## src/rtl/mem_access.sv

```systemverilog
// mem_access -- MEM pipeline stage with a handshaked data-memory port.
//
// Non-memory instructions pass straight through with zero latency. A load or
// store stalls the upstream stages. The stage latches the request, holds
// dmem_req until dmem_ready, and then presents the result for one DONE cycle.
//
// Optional feature macro: MEM_TIMEOUT_EN. When it is defined, a BUSY cycle
// counter aborts a request that gets no dmem_ready within TIMEOUT_CYC cycles.
// An aborted request returns readdata=16'hFFFF, forces regwrite=0 and pulses
// mem_err.
//
// Ports:
//   clk, reset                    clock, asynchronous active-low reset
//   in_valid, memread_in, memwrite_in, regwrite_in, memtoreg_in,
//   alu_result_in, writedata_in, ins_wr_in
//                                 EX/MEM register contents
//   stall                         holds the upstream stages
//   dmem_req, dmem_we, dmem_addr, dmem_wdata
//                                 data-memory request
//   dmem_rdata, dmem_ready        data-memory response
//   regwrite, memtoreg, readdata, ALU_result, ins_wr
//                                 to the MEM/WB register
//   mem_err                       one-cycle timeout pulse
module mem_access #(
  parameter int TIMEOUT_CYC = 16
) (
  input  logic        clk,
  input  logic        reset,
  input  logic        in_valid,
  input  logic        memread_in,
  input  logic        memwrite_in,
  input  logic        regwrite_in,
  input  logic        memtoreg_in,
  input  logic [15:0] alu_result_in,
  input  logic [15:0] writedata_in,
  input  logic [2:0]  ins_wr_in,
  output logic        stall,
  output logic        dmem_req,
  output logic        dmem_we,
  output logic [15:0] dmem_addr,
  output logic [15:0] dmem_wdata,
  input  logic [15:0] dmem_rdata,
  input  logic        dmem_ready,
  output logic        regwrite,
  output logic        memtoreg,
  output logic [15:0] readdata,
  output logic [15:0] ALU_result,
  output logic [2:0]  ins_wr,
  output logic        mem_err
);

  typedef enum logic [1:0] {
    IDLE = 2'd0,
    BUSY = 2'd1,
    DONE = 2'd2
  } state_t;

  state_t      state_r;
  state_t      state_s;
  logic [15:0] addr_r;
  logic [15:0] wdata_r;
  logic        we_r;
  logic        regwrite_r;
  logic        memtoreg_r;
  logic [2:0]  ins_wr_r;
  logic [15:0] rdata_r;
  logic        mem_op_s;
  logic        timeout_s;

`ifdef MEM_TIMEOUT_EN
  localparam logic [4:0] LAST_CNT = 5'(TIMEOUT_CYC - 1);
  logic [4:0] cnt_r;
  logic       tout_r;

  // The final BUSY cycle arrives without a response.
  assign timeout_s = (cnt_r == LAST_CNT) && !dmem_ready;
`else
  logic [4:0] timeout_unused_s;

  assign timeout_unused_s = 5'(TIMEOUT_CYC);
  assign timeout_s        = 1'b0;
`endif

  // A valid instruction that touches memory must enter the handshake.
  assign mem_op_s = in_valid && (memread_in || memwrite_in);

  // State register, request latch, read-data capture and timeout counter.
  always_ff @(posedge clk or negedge reset) begin
    if (!reset) begin
      state_r    <= IDLE;
      addr_r     <= 16'h0000;
      wdata_r    <= 16'h0000;
      we_r       <= 1'b0;
      regwrite_r <= 1'b0;
      memtoreg_r <= 1'b0;
      ins_wr_r   <= 3'd0;
      rdata_r    <= 16'h0000;
`ifdef MEM_TIMEOUT_EN
      cnt_r      <= 5'd0;
      tout_r     <= 1'b0;
`endif
    end else begin
      state_r <= state_s;
      case (state_r)
        IDLE: begin
          if (mem_op_s) begin
            addr_r     <= alu_result_in;
            wdata_r    <= writedata_in;
            // A simultaneous read and write is treated as a write.
            we_r       <= memwrite_in;
            regwrite_r <= regwrite_in;
            memtoreg_r <= memtoreg_in;
            ins_wr_r   <= ins_wr_in;
            rdata_r    <= 16'h0000;
`ifdef MEM_TIMEOUT_EN
            cnt_r      <= 5'd0;
            tout_r     <= 1'b0;
`endif
          end
        end
        BUSY: begin
          if (dmem_ready) begin
            // A write leaves readdata at zero.
            if (!we_r) begin
              rdata_r <= dmem_rdata;
            end
          end
`ifdef MEM_TIMEOUT_EN
          else if (timeout_s) begin
            rdata_r <= 16'hFFFF;
            tout_r  <= 1'b1;
          end else begin
            cnt_r <= cnt_r + 5'd1;
          end
`endif
        end
        default: begin
        end
      endcase
    end
  end

  // Next-state logic.
  always_comb begin
    state_s = state_r;
    case (state_r)
      IDLE: begin
        if (mem_op_s) begin
          state_s = BUSY;
        end else begin
          state_s = IDLE;
        end
      end
      BUSY: begin
        if (dmem_ready || timeout_s) begin
          state_s = DONE;
        end else begin
          state_s = BUSY;
        end
      end
      DONE:    state_s = IDLE;
      default: state_s = IDLE;
    endcase
  end

  // Output decode. Reset is included here so that a reset takes effect
  // immediately, even while the upstream still presents a memory op.
  always_comb begin
    stall      = 1'b0;
    dmem_req   = 1'b0;
    dmem_we    = 1'b0;
    dmem_addr  = addr_r;
    dmem_wdata = wdata_r;
    regwrite   = 1'b0;
    memtoreg   = 1'b0;
    readdata   = 16'h0000;
    ALU_result = 16'h0000;
    ins_wr     = 3'd0;
    mem_err    = 1'b0;
    if (!reset) begin
      stall = 1'b0;
    end else begin
      case (state_r)
        IDLE: begin
          if (mem_op_s) begin
            stall = 1'b1;
          end else begin
            regwrite   = in_valid && regwrite_in;
            memtoreg   = memtoreg_in;
            ALU_result = alu_result_in;
            ins_wr     = ins_wr_in;
          end
        end
        BUSY: begin
          stall    = 1'b1;
          dmem_req = 1'b1;
          dmem_we  = we_r;
        end
        DONE: begin
          memtoreg   = memtoreg_r;
          readdata   = rdata_r;
          ALU_result = addr_r;
          ins_wr     = ins_wr_r;
`ifdef MEM_TIMEOUT_EN
          regwrite   = regwrite_r && !tout_r;
          mem_err    = tout_r;
`else
          regwrite   = regwrite_r;
`endif
        end
        default: begin
          stall = 1'b0;
        end
      endcase
    end
  end

endmodule

```

## config.mk

```make
export PLATFORM = ihp-sg13g2
export DESIGN_NAME = mem_access
export DESIGN_NICKNAME = d
export VERILOG_FILES = /design/src/rtl/mem_access.sv
export SDC_FILE = /design/constraint.sdc
export NUM_CORES = 1
export LEC_CHECK = 0
export ABC_AREA = 1
export CORE_ASPECT_RATIO = 1.5
export CORE_MARGIN = 20
export CORE_UTILIZATION = 40
export DETAILED_ROUTE_END_ITERATION = 10
export DONT_BUFFER_PORTS = 1
export GPL_TIMING_DRIVEN = 0
export PLACE_DENSITY = 0.63
export SLEW_MARGIN = 20
export SYNTH_ARGS = -nofsm -noshare
export SYNTH_HDL_FRONTEND = slang
export SYNTH_SLANG_ARGS = --single-unit
export TNS_END_PERCENT = 100
```

## constraint.sdc

```tcl
create_clock -name clk -period 1.65 [get_ports clk]
set_clock_uncertainty 0.05 [all_clocks]
set_input_delay 0.165 -clock clk [delete_from_list [all_inputs] [get_ports clk]]
set_output_delay 0.165 -clock clk [all_outputs]
set_load 0.01 [all_outputs]
```

After elaboration in Yosys (flattened, before gate mapping)
Cells that the tools add are included.
Widths: inputs -> output; s select.
{ "totals": {"ff_bits": 56, "output_inout_bits": 73, "elab_cells": 48} }
{ "classes": {"n_eq_ne": 5, "mux": 28, "reduce_logical": 7} }
{ "op_table": {"columns": ["cell", "n"], "rows": [
  ["$mux 16", 7],
  ["$pmux 16 s2", 2],
  ["$mux 1", 11],
  ["$mux 3", 2],
  ["$ne 2x2->1 const B", 3],
  ["$pmux 1 s2", 3],
  ["$pmux 3 s2", 1],
  ["$pmux 2 s2", 1],
  ["$reduce_and 4->1", 1],
  ["$eq 2x1->1 const B", 1],
  ["$eq 2x2->1 const B", 1],
  ["$logic_and 1x1->1", 2],
  ["$logic_not 2->1", 1],
  ["$mux 2", 1],
  ["$reduce_and 2->1", 1],
  ["$reduce_bool 2->1", 1],
  ["$logic_or 1x1->1", 1]
]} }

Logic depth before layout (Yosys ltp)
Gate-level depths: netlist (run 1).
{ "depth": {"depth_word": 5, "ltp_mapped": 7} }

Worst setup path before layout (run 1)
Ideal clock, no wire load.
{ "synth_timing": {"path_kind": "flip-flop to output port", "from": "register state_r[0]", "to": "output port dmem_we", "arrival_time_ns": 0.704, "t_required_ns": 1.435, "path_slack_ns": 0.731, "stages_incl_launch_ff": 7, "n_path_buf": 1, "cell_sequence": "dfrbpq_1 -> inv_1 -> nor2_2 -> inv_2 -> buf_4 -> nor2_1 -> and2_1"} }
{ "synth_via": {"elab_chain_cells": 3} }
{ "synth_lines": {"columns": ["item", "line", "source"], "rows": [
  ["from (decl)", "58", "state_t state_r;"],
  ["from (signal assigned)", "103", "state_r <= state_s;"],
  ["$eq 2x1->1", "183", "case (state_r)"],
  ["$mux 1", "183", null],
  ["$mux 1", "180", "if (!reset) begin"],
  ["to (decl)", "39", "output logic dmem_we,"]
]} }
No other way between the ends.

Final worst setup path (run 1)
Ends and elaborated chain as after synthesis.

==> impl_metrics.env, run 1 <==
export IMPL_period_minus_slack_ns=1.46
export IMPL_grt_pass1_wl_um=20300
export IMPL_tightest_slew_ns=0.243
export IMPL_crit_chain="inv_1 -> nor2_2 -> inv_2 -> buf_2 -> buf_4 -> buf_1 -> nor2_2 -> and2_1"
export IMPL_drv_cap=0
export IMPL_routedWlPerCell_um=31.8
export IMPL_layout_nets=501
export IMPL_netlist_instances=358
export IMPL_cts_setup_buffers=0
export IMPL_overflow=0
export IMPL_yosysUniqueCellTypes=18
export IMPL_p_sw_uw=923
export IMPL_critPathCaptureType="primary output"
export IMPL_final_cell_mix="nand2_1, dfrbpq_1, dlygate4sd3_1, inv_1, o21ai_1"
export IMPL_multi_input_area_mm2=0.00198
export IMPL_wl_um=14000
export IMPL_worstSetupPathType="reg -> out"
export IMPL_rsz0062_at_grt="false"
export IMPL_hold_viol=0
export IMPL_synthesis_nets=417
export IMPL_start_kind="register"
export IMPL_die_h_um=180
export IMPL_cts_buffers_inserted=9
export IMPL_final_common_cell="nand2_1"
export IMPL_run_status="finished clean"
export IMPL_dp_hpwl_um=9850
export IMPL_cp_common_cell="nor2_2"
export IMPL_ys_ff_latch=56
export IMPL_seq_power_share_pct=68.6
export IMPL_io_buffers=0
export IMPL_fin_setup_tns_ns=0
export IMPL_critPathLaunch="state_r[0]"
export IMPL_rr_startpoint="state_r[1]"
export IMPL_ys_seq_area_share_pct=52.6
export IMPL_cts_root_buffer="buf_4"
export IMPL_clockBufferDepth=2
export IMPL_hp_class="in -> reg"
export IMPL_ys_warn_count=1
export IMPL_slowest_delay_ns=0.20
export IMPL_grt_use_total_pct=8.13
export IMPL_comb_power_share_pct=18.4
export IMPL_num_vias=2560
export IMPL_tap_cells=0
export IMPL_cts_sinks=56
export IMPL_path_clk_slew_ns=0.06
export IMPL_regArea_mm2=0.00274
export IMPL_fin_crit_sh_pct=88.8
export IMPL_peakVddDrop_mv=4.45
export IMPL_slowest_stage="dfrbpq_1"
export IMPL_n_antenna_cell=0
export IMPL_intPower_mw=2.92
export IMPL_grt_antenna_before_repair=0
export IMPL_cts_tree="done"
export IMPL_drc=0
export IMPL_netlist_area_mm2=0.00522
export IMPL_antenna_left=0
export IMPL_clock_latency_ns=0.24
export IMPL_place_area_mm2=0.00537
export IMPL_postSynthAreaPerCell_um2=14.6
export IMPL_clkPwrFrac_pct=13.0
export IMPL_first_pass_iters=4
export IMPL_slew_viol_final=0
export IMPL_slew_headroom_pct=90.3
export IMPL_fmax_mhz=683
export IMPL_drive_above_1_share_pct=10.5
export IMPL_grt_pass1_vias=2635
export IMPL_switching_share_pct=24.0
export IMPL_place_congestion=0.539
export IMPL_avgViaCountPerCell=5.82
export IMPL_leakage_nw=431
export IMPL_powerDensity_mw_per_mm2=609
export IMPL_coreArea_mm2=0.0126
export IMPL_holdCritStartpoint="dmem_rdata[3]"
export IMPL_die_width_um=133
export IMPL_crit_fanout=8
export IMPL_design_area_mm2=0.00631
export IMPL_start_util_pct=41.4
export IMPL_setup_viol=0
export IMPL_drt_iter0_markers=143
export IMPL_cp_data_required_time_ns=1.43
export IMPL_fillers=740
export IMPL_syn_to_final_growth_pct=20.9
export IMPL_grt_max_degree=18
export IMPL_die_area_mm2=0.0240
export IMPL_row_count=36
export IMPL_htreeDepth=3
export IMPL_drv_fanout=0
export IMPL_io_pins=132
export IMPL_arrival_ns=1.25
cell usage after synthesis:
library cell,instances,share of area (%)
nor3_1,1,0.17
buf_2,6,1.0
inv_2,2,0.28
buf_8,1,0.45
dfrbpq_1,56,53
nor2b_1,32,5.6
nor2_1,4,0.56
inv_1,42,4.4
nand2_2,13,2.7
nor2_2,2,0.42
and2_1,1,0.17
buf_4,9,2.5
nor2b_2,2,0.49
nand2_1,103,14
tielo,1,0.14
nand3_1,38,6.6
o21ai_1,39,6.8
buf_1,6,0.83
cell type report:
class / instances / area share, %
flip-flops and latches: 56 / 43.5
plain buffers: 22 / 4.00
multi-input cells: 235 / 31.3
tie cells: 1 / 0.115
clock buffers: 9 / 2.07
repair buffers: 73 / 15.2
inverters: 44 / 3.85
routing by layer:
metal / vias up / global-route usage [%] / wire, µm
Metal1: 1320 / - / -
Metal2: 1196 / 23.2 / 7990
Metal3: 44 / 11.0 / 5610
Metal4: 0 / 0 / 383
Metal5: - / 0 / 0
cells by family after synthesis:
family | Yosys count | share of synthesized area [%]
AOI/OAI and AO/OA | 39 | 6.78
buffers and inverters | 66 | 9.49
and+or+nand+nor | 196 | 31.0
other | 1 | 0.139
DFF | 56 | 52.6
repair_timing:
| item | in CTS | in global routing |
|---|---|---|
| hold buffers | 47 | 0 |
| resized for setup | 0 | 2 |
| setup endpoints to repair | 0 | 1 |
| endpoints found under the hold margin | 53 | 0 |
worst max-delay path: cells and delay by family, from the launching register on:
family	cells	cell delay, ns
simple gates	3	0.32
flops	1	0.20
buf+inv	5	0.47
registers in the layout (all words and copies together), names as in the netlist:
signal,flops
dmem_wdata,16
dmem_addr,16
rdata_r,16
state_r,2
we_r,1
ins_wr_r,3
memtoreg_r,1
regwrite_r,1
metrics by stage:
step | worst slack, ns | power [mW] | std cells | hold slack, ns | utilization (%)
global placement | 0.589 | 3.23 | 358 | 0.201 | 41.4
floorplan | 0.731 | 3.05 | 358 | 0.197 | -
finish | 0.185 | 3.84 | 440 | 0.0300 | 50.1
CTS | 0.0234 | 3.87 | 435 | 0.0182 | 49.7
global route | 0.0270 | 4.03 | 440 | 0.00100 | 50.1
detailed placement | 0.250 | 3.29 | 379 | 0.207 | 42.6
power groups by stage:
stage / Combinational (mW) / Sequential [mW] / Clock [mW]
CTS: 0.708 / 2.65 / 0.514
global placement: 0.565 / 2.67 / 0
floorplan: 0.465 / 2.59 / 0
detailed placement: 0.617 / 2.67 / 0
global route: 0.801 / 2.67 / 0.558
finish: 0.708 / 2.64 / 0.500
worst paths after layout:
check	end	slack, ns	cells past startpoint
min reg2reg	rdata_r[12]	0.25	2
max in group asynchronous	dmem_wdata[1]	0.55	3
min in group asynchronous	ins_wr_r[1]	0.41	1
max reg2reg	dmem_addr[14]	0.33	8
min	rdata_r[3]	0.03	3
max	dmem_we	0.19	8
(Power assumes the default switching activity.)
==> inputs of run 2 (changes only) <==
--- a/config.mk
+++ b/config.mk
@@ -12,7 +12,6 @@
 export DETAILED_ROUTE_END_ITERATION = 10
 export DONT_BUFFER_PORTS = 1
 export GPL_TIMING_DRIVEN = 0
-export PLACE_DENSITY = 0.63
 export SLEW_MARGIN = 20
 export SYNTH_ARGS = -nofsm -noshare
 export SYNTH_HDL_FRONTEND = slang
==> impl_metrics.env, run 2 (synthesis results as in run 1) <==
export IMPL_cts_setup_buffers=0
export IMPL_slowest_stage="dfrbpq_1"
export IMPL_grt_pass1_vias=2544
export IMPL_drv_fanout=2
export IMPL_start_util_pct=41.4
export IMPL_violations="fanout limit"
export IMPL_slew_viol_final=0
export IMPL_start_kind="register"
export IMPL_setup_viol=0
export IMPL_final_common_cell="nand2_1"
export IMPL_period_minus_slack_ns=1.48
export IMPL_peakVddDrop_mv=4.32
export IMPL_critPathCaptureType="primary output"
export IMPL_drc=0
export IMPL_place_congestion=0.539
export IMPL_slowest_delay_ns=0.23
export IMPL_fin_setup_tns_ns=0
export IMPL_antenna_left=0
export IMPL_grt_max_degree=51
export IMPL_fmax_mhz=674
export IMPL_clock_latency_ns=0.24
export IMPL_holdWs_ns=0.0348
export IMPL_tightest_slew_ns=0.657
export IMPL_final_cell_mix="nand2_1, dfrbpq_1, dlygate4sd3_1, inv_1, o21ai_1"
export IMPL_num_vias=2520
export IMPL_fillers=732
export IMPL_cts_tree="done"
export IMPL_io_pins=132
export IMPL_die_h_um=180
export IMPL_fin_crit_sh_pct=89.9
export IMPL_drv_cap=0
export IMPL_crit_chain="nor2_2 -> inv_2 -> buf_1 -> buf_4 -> buf_2 -> nor2_2 -> and2_1"
export IMPL_rsz0062_at_grt="false"
export IMPL_overflow=0
export IMPL_layout_nets=493
export IMPL_cp_common_cell="nor2_2"
export IMPL_die_area_mm2=0.0240
export IMPL_tap_cells=0
export IMPL_io_buffers=0
export IMPL_grt_pass1_wl_um=19800
export IMPL_cp_data_required_time_ns=1.43
export IMPL_powerDensity_mw_per_mm2=617
export IMPL_run_status="finished, violations left"
export IMPL_hold_viol=0
export IMPL_hp_class="in -> reg"
export IMPL_path_clk_slew_ns=0.05
export IMPL_cts_sinks=56
export IMPL_coreArea_mm2=0.0126
export IMPL_cts_buffers_inserted=9
export IMPL_arrival_ns=1.27
export IMPL_cts_root_buffer="buf_4"
export IMPL_leakage_nw=438
export IMPL_dp_hpwl_um=10300
export IMPL_worstSetupPathType="reg -> out"
export IMPL_wl_um=13900
export IMPL_avgViaCountPerCell=5.83
export IMPL_n_antenna_cell=0
export IMPL_clockBufferDepth=2
export IMPL_routedWlPerCell_um=32.1
export IMPL_die_width_um=133
export IMPL_drt_iter0_markers=193
export IMPL_syn_to_final_growth_pct=19.3
export IMPL_grt_antenna_before_repair=0
export IMPL_grt_use_total_pct=7.84
export IMPL_row_count=36
export IMPL_slew_headroom_pct=73.8
export IMPL_htreeDepth=3
export IMPL_crit_fanout=8
export IMPL_drive_above_1_share_pct=10.6
export IMPL_first_pass_iters=4
run 2: what timing repair did:
| action | 4_1_cts | 5_1_grt |
|---|---|---|
| gates resized for setup | 0 | 2 |
| hold buffers | 41 | 3 |
| hold endpoints to repair | 48 | 13 |
| setup endpoints to repair | 0 | 1 |
run 2: cell type report:
| class | instances | area, µm² | area share (%) |
|---|---|---|---|
| buffer | 22 | 252 | 4.05 |
| clock buffer | 9 | 131 | 2.10 |
| inverter | 44 | 243 | 3.91 |
| multi-input combinational | 235 | 1980 | 31.7 |
| sequential | 56 | 2740 | 44.1 |
| tie | 1 | 7.26 | 0.117 |
| timing repair buffer | 65 | 873 | 14.0 |
run 2: critical path, delay by kind of cell (launching register included):
kind / cells / cell delay (ns)
flops: 1 / 0.23
buf+inv: 4 / 0.46
simple gates: 3 / 0.34
run 2: where the power goes:
group	total, mW	internal (mW)	switching (mW)
combinational	0.705	0.323	0.382
sequential	2.64	2.39	0.253
clock	0.491	0.202	0.289
run 2: per-stage QoR:
step | total power [mW] | util [%] | worst slack, ns | cell area, µm² | instances
4_1_cts | 3.86 | 48.9 | 0.0000465 | 6170 | 429
5_1_grt | 4.03 | 49.4 | 0.0489 | 6230 | 432
6_report | 3.84 | 49.4 | 0.166 | 6230 | 432
2_1_floorplan | 3.05 | - | 0.731 | 5220 | 358
3_5_place_dp | 3.30 | 42.6 | 0.251 | 5370 | 379
3_3_place_gp | 3.23 | 41.4 | 0.573 | 5220 | 358
run 2: final timing paths:
kind	slack, ns	end	start	depth (start not counted)
min in group asynchronous	0.45	dmem_addr[5]	reset	1
setup / recovery	0.17	dmem_we	state_r[1]	7
setup reg to reg	0.34	dmem_addr[12]	state_r[1]	8
hold / removal	0.03	rdata_r[10]	dmem_rdata[10]	3
hold reg to reg	0.25	ins_wr_r[1]	ins_wr_r[1]	2
max in group asynchronous	0.57	dmem_addr[12]	reset	1
run 2: metal layers:
metal / GRT usage [%] / routed length [µm] / up-vias
Metal4: 0 / 175 / 0
Metal2: 22.3 / 8160 / 1183
Metal1: - / - / 1298
Metal5: 0 / 0 / -
Metal3: 10.7 / 5510 / 39
==> inputs of run 3 (changes only) <==
--- a/config.mk
+++ b/config.mk
@@ -12,6 +12,7 @@
 export DETAILED_ROUTE_END_ITERATION = 10
 export DONT_BUFFER_PORTS = 1
 export GPL_TIMING_DRIVEN = 0
+export RECOVER_POWER = 100
 export SLEW_MARGIN = 20
 export SYNTH_ARGS = -nofsm -noshare
 export SYNTH_HDL_FRONTEND = slang
==> impl_metrics.env, run 3 (synthesis results as in run 1) <==
export IMPL_wl_metal4_um=187
export IMPL_cts_sinks=56
export IMPL_drive_above_1_share_pct=6.71
export IMPL_critPathCaptureType="register"
export IMPL_crit_fanout=8
export IMPL_avgViaCountPerCell=5.85
export IMPL_cp_common_cell="nand2_1"
export IMPL_die_area_mm2=0.0240
export IMPL_setup_viol=0
export IMPL_rsz0062_at_grt="false"
export IMPL_die_width_um=133
export IMPL_leakage_nw=439
export IMPL_peakVddDrop_mv=4.33
export IMPL_critPathBufInv=4
export IMPL_intPower_mw=2.89
export IMPL_drc=0
export IMPL_grt_max_degree=51
export IMPL_p_sw_uw=917
export IMPL_cts_setup_buffers=0
export IMPL_start_util_pct=41.4
export IMPL_slew_headroom_pct=73.7
export IMPL_fillers=747
export IMPL_slew_viol_final=0
export IMPL_grt_pass1_wl_um=19800
export IMPL_place_area_mm2=0.00537
export IMPL_wl_metal2_um=8170
export IMPL_syn_to_final_growth_pct=17.6
export IMPL_fin_setup_tns_ns=0
export IMPL_rrSetupSlack_ns=0.20
export IMPL_fmax_mhz=660
export IMPL_holdWs_ns=0.0344
export IMPL_wl_um=13900
export IMPL_tap_cells=0
export IMPL_comb_power_share_pct=17.6
export IMPL_routedWlPerCell_um=32.1
export IMPL_hold_viol=0
export IMPL_period_minus_slack_ns=1.51
export IMPL_first_pass_iters=4
export IMPL_final_cell_mix="nand2_1, dfrbpq_1, dlygate4sd3_1, inv_1, o21ai_1"
export IMPL_critPathTopFamily="buffers and inverters"
export IMPL_design_area_mm2=0.00614
export IMPL_grt_pass1_vias=2544
export IMPL_io_pins=132
export IMPL_tightest_slew_ns=0.661
export IMPL_clock_latency_ns=0.24
export IMPL_arrival_ns=1.59
export IMPL_overflow=0
export IMPL_coreArea_mm2=0.0126
export IMPL_row_count=36
export IMPL_crit_chain="dlygate4sd3_1 -> inv_1 -> nor2_1 -> nand2_1 -> nand2_1 -> buf_1 -> buf_1 -> nand2_1 -> nand2_1"
export IMPL_die_h_um=180
export IMPL_grt_use_total_pct=7.84
export IMPL_cp_data_required_time_ns=1.72
export IMPL_powerDensity_mw_per_mm2=620
export IMPL_num_vias=2529
export IMPL_io_buffers=0
export IMPL_slowest_stage="dlygate4sd3_1"
export IMPL_run_status="finished, violations left"
export IMPL_dpl_worst_slack_ns=0.251
export IMPL_cts_tree="done"
export IMPL_clkPwrFrac_pct=12.9
export IMPL_dpl_cell_count=379
export IMPL_n_antenna_cell=0
export IMPL_path_clk_slew_ns=0.05
export IMPL_seq_power_share_pct=69.5
export IMPL_violations="fanout limit"
export IMPL_place_congestion=0.539
export IMPL_switching_share_pct=24.1
export IMPL_layout_nets=493
export IMPL_fin_crit_sh_pct=91.8
export IMPL_hp_class="in -> reg"
export IMPL_final_common_cell="nand2_1"
export IMPL_antenna_left=0
export IMPL_grt_antenna_before_repair=0
export IMPL_slowest_delay_ns=0.37
export IMPL_dp_hpwl_um=10300
export IMPL_cts_buffers_inserted=9
export IMPL_worstSetupPathType="in -> reg"
export IMPL_drv_fanout=2
export IMPL_drt_iter0_markers=174
export IMPL_clockBufferDepth=2
export IMPL_wl_metal3_um=5500
export IMPL_instances_no_fill=432
export IMPL_start_kind="primary input"
export IMPL_drv_cap=0
export IMPL_htreeDepth=3
export IMPL_setup_ws_ns=0.135
export IMPL_cts_root_buffer="buf_4"
## run 3: power by group through the flow
stage | Clock [mW] | Combinational (mW) | Sequential, mW
floorplan | 0 | 0.465 | 2.59
global placement | 0 | 0.564 | 2.67
detailed placement | 0 | 0.624 | 2.68
CTS | 0.523 | 0.691 | 2.65
global route | 0.561 | 0.754 | 2.68
finish | 0.492 | 0.671 | 2.64
## run 3: layout make-up
type                    instances  area [µm²]  share of cell area (%)
repair buffers                 65         873                    14.2
flip-flops and latches         56        2740                    44.7
plain buffers                  22         187                    3.04
tie cells                       1        7.26                   0.118
inverters                      44         243                    3.96
clock buffers                   9         131                    2.13
multi-input cells             235        1950                    31.8
## run 3: timing repair
item                       in CTS  in global routing
resized for setup               0                  2
hold buffers                   41                  3
hold endpoints to repair       48                 13
setup endpoints to repair       0                  1
## run 3: worst paths after layout
path / startpoint / to / cells past startpoint
worst min register to register: memtoreg_r / memtoreg_r / 2
worst max register to register: state_r[1] / rdata_r[1] / 7
max in group asynchronous: reset / dmem_addr[12] / 1
worst min-delay path: dmem_rdata[10] / rdata_r[10] / 3
worst max-delay path: dmem_ready / rdata_r[1] / 9
min in group asynchronous: reset / dmem_addr[5] / 1
## run 3: routing by layer
| layer | share of wire, % | vias to the layer above | GRT usage [%] |
|---|---|---|---|
| Metal4 | 1.4 | 0 | 0 |
| Metal5 | 0 | - | 0 |
| Metal2 | 59 | 1188 | 22.3 |
| Metal3 | 40 | 45 | 10.7 |
| Metal1 | - | 1296 | - |
## run 3: metrics by stage
stage | power, mW | utilization, %
detailed placement | 3.30 | 42.6
finish | 3.81 | 48.7
floorplan | 3.05 | -
CTS | 3.86 | 48.9
global route | 4.00 | 48.7
global placement | 3.23 | 41.4
## run 3: worst reg2reg max path, stage by stage (launching register included)
cell and delay (ns):
dfrbpq_1 0.23, nor2_2 0.10, nand2_1 0.22, nand2_1 0.21
buf_1 0.15, buf_1 0.23, nand2_1 0.09, nand2_1 0.05
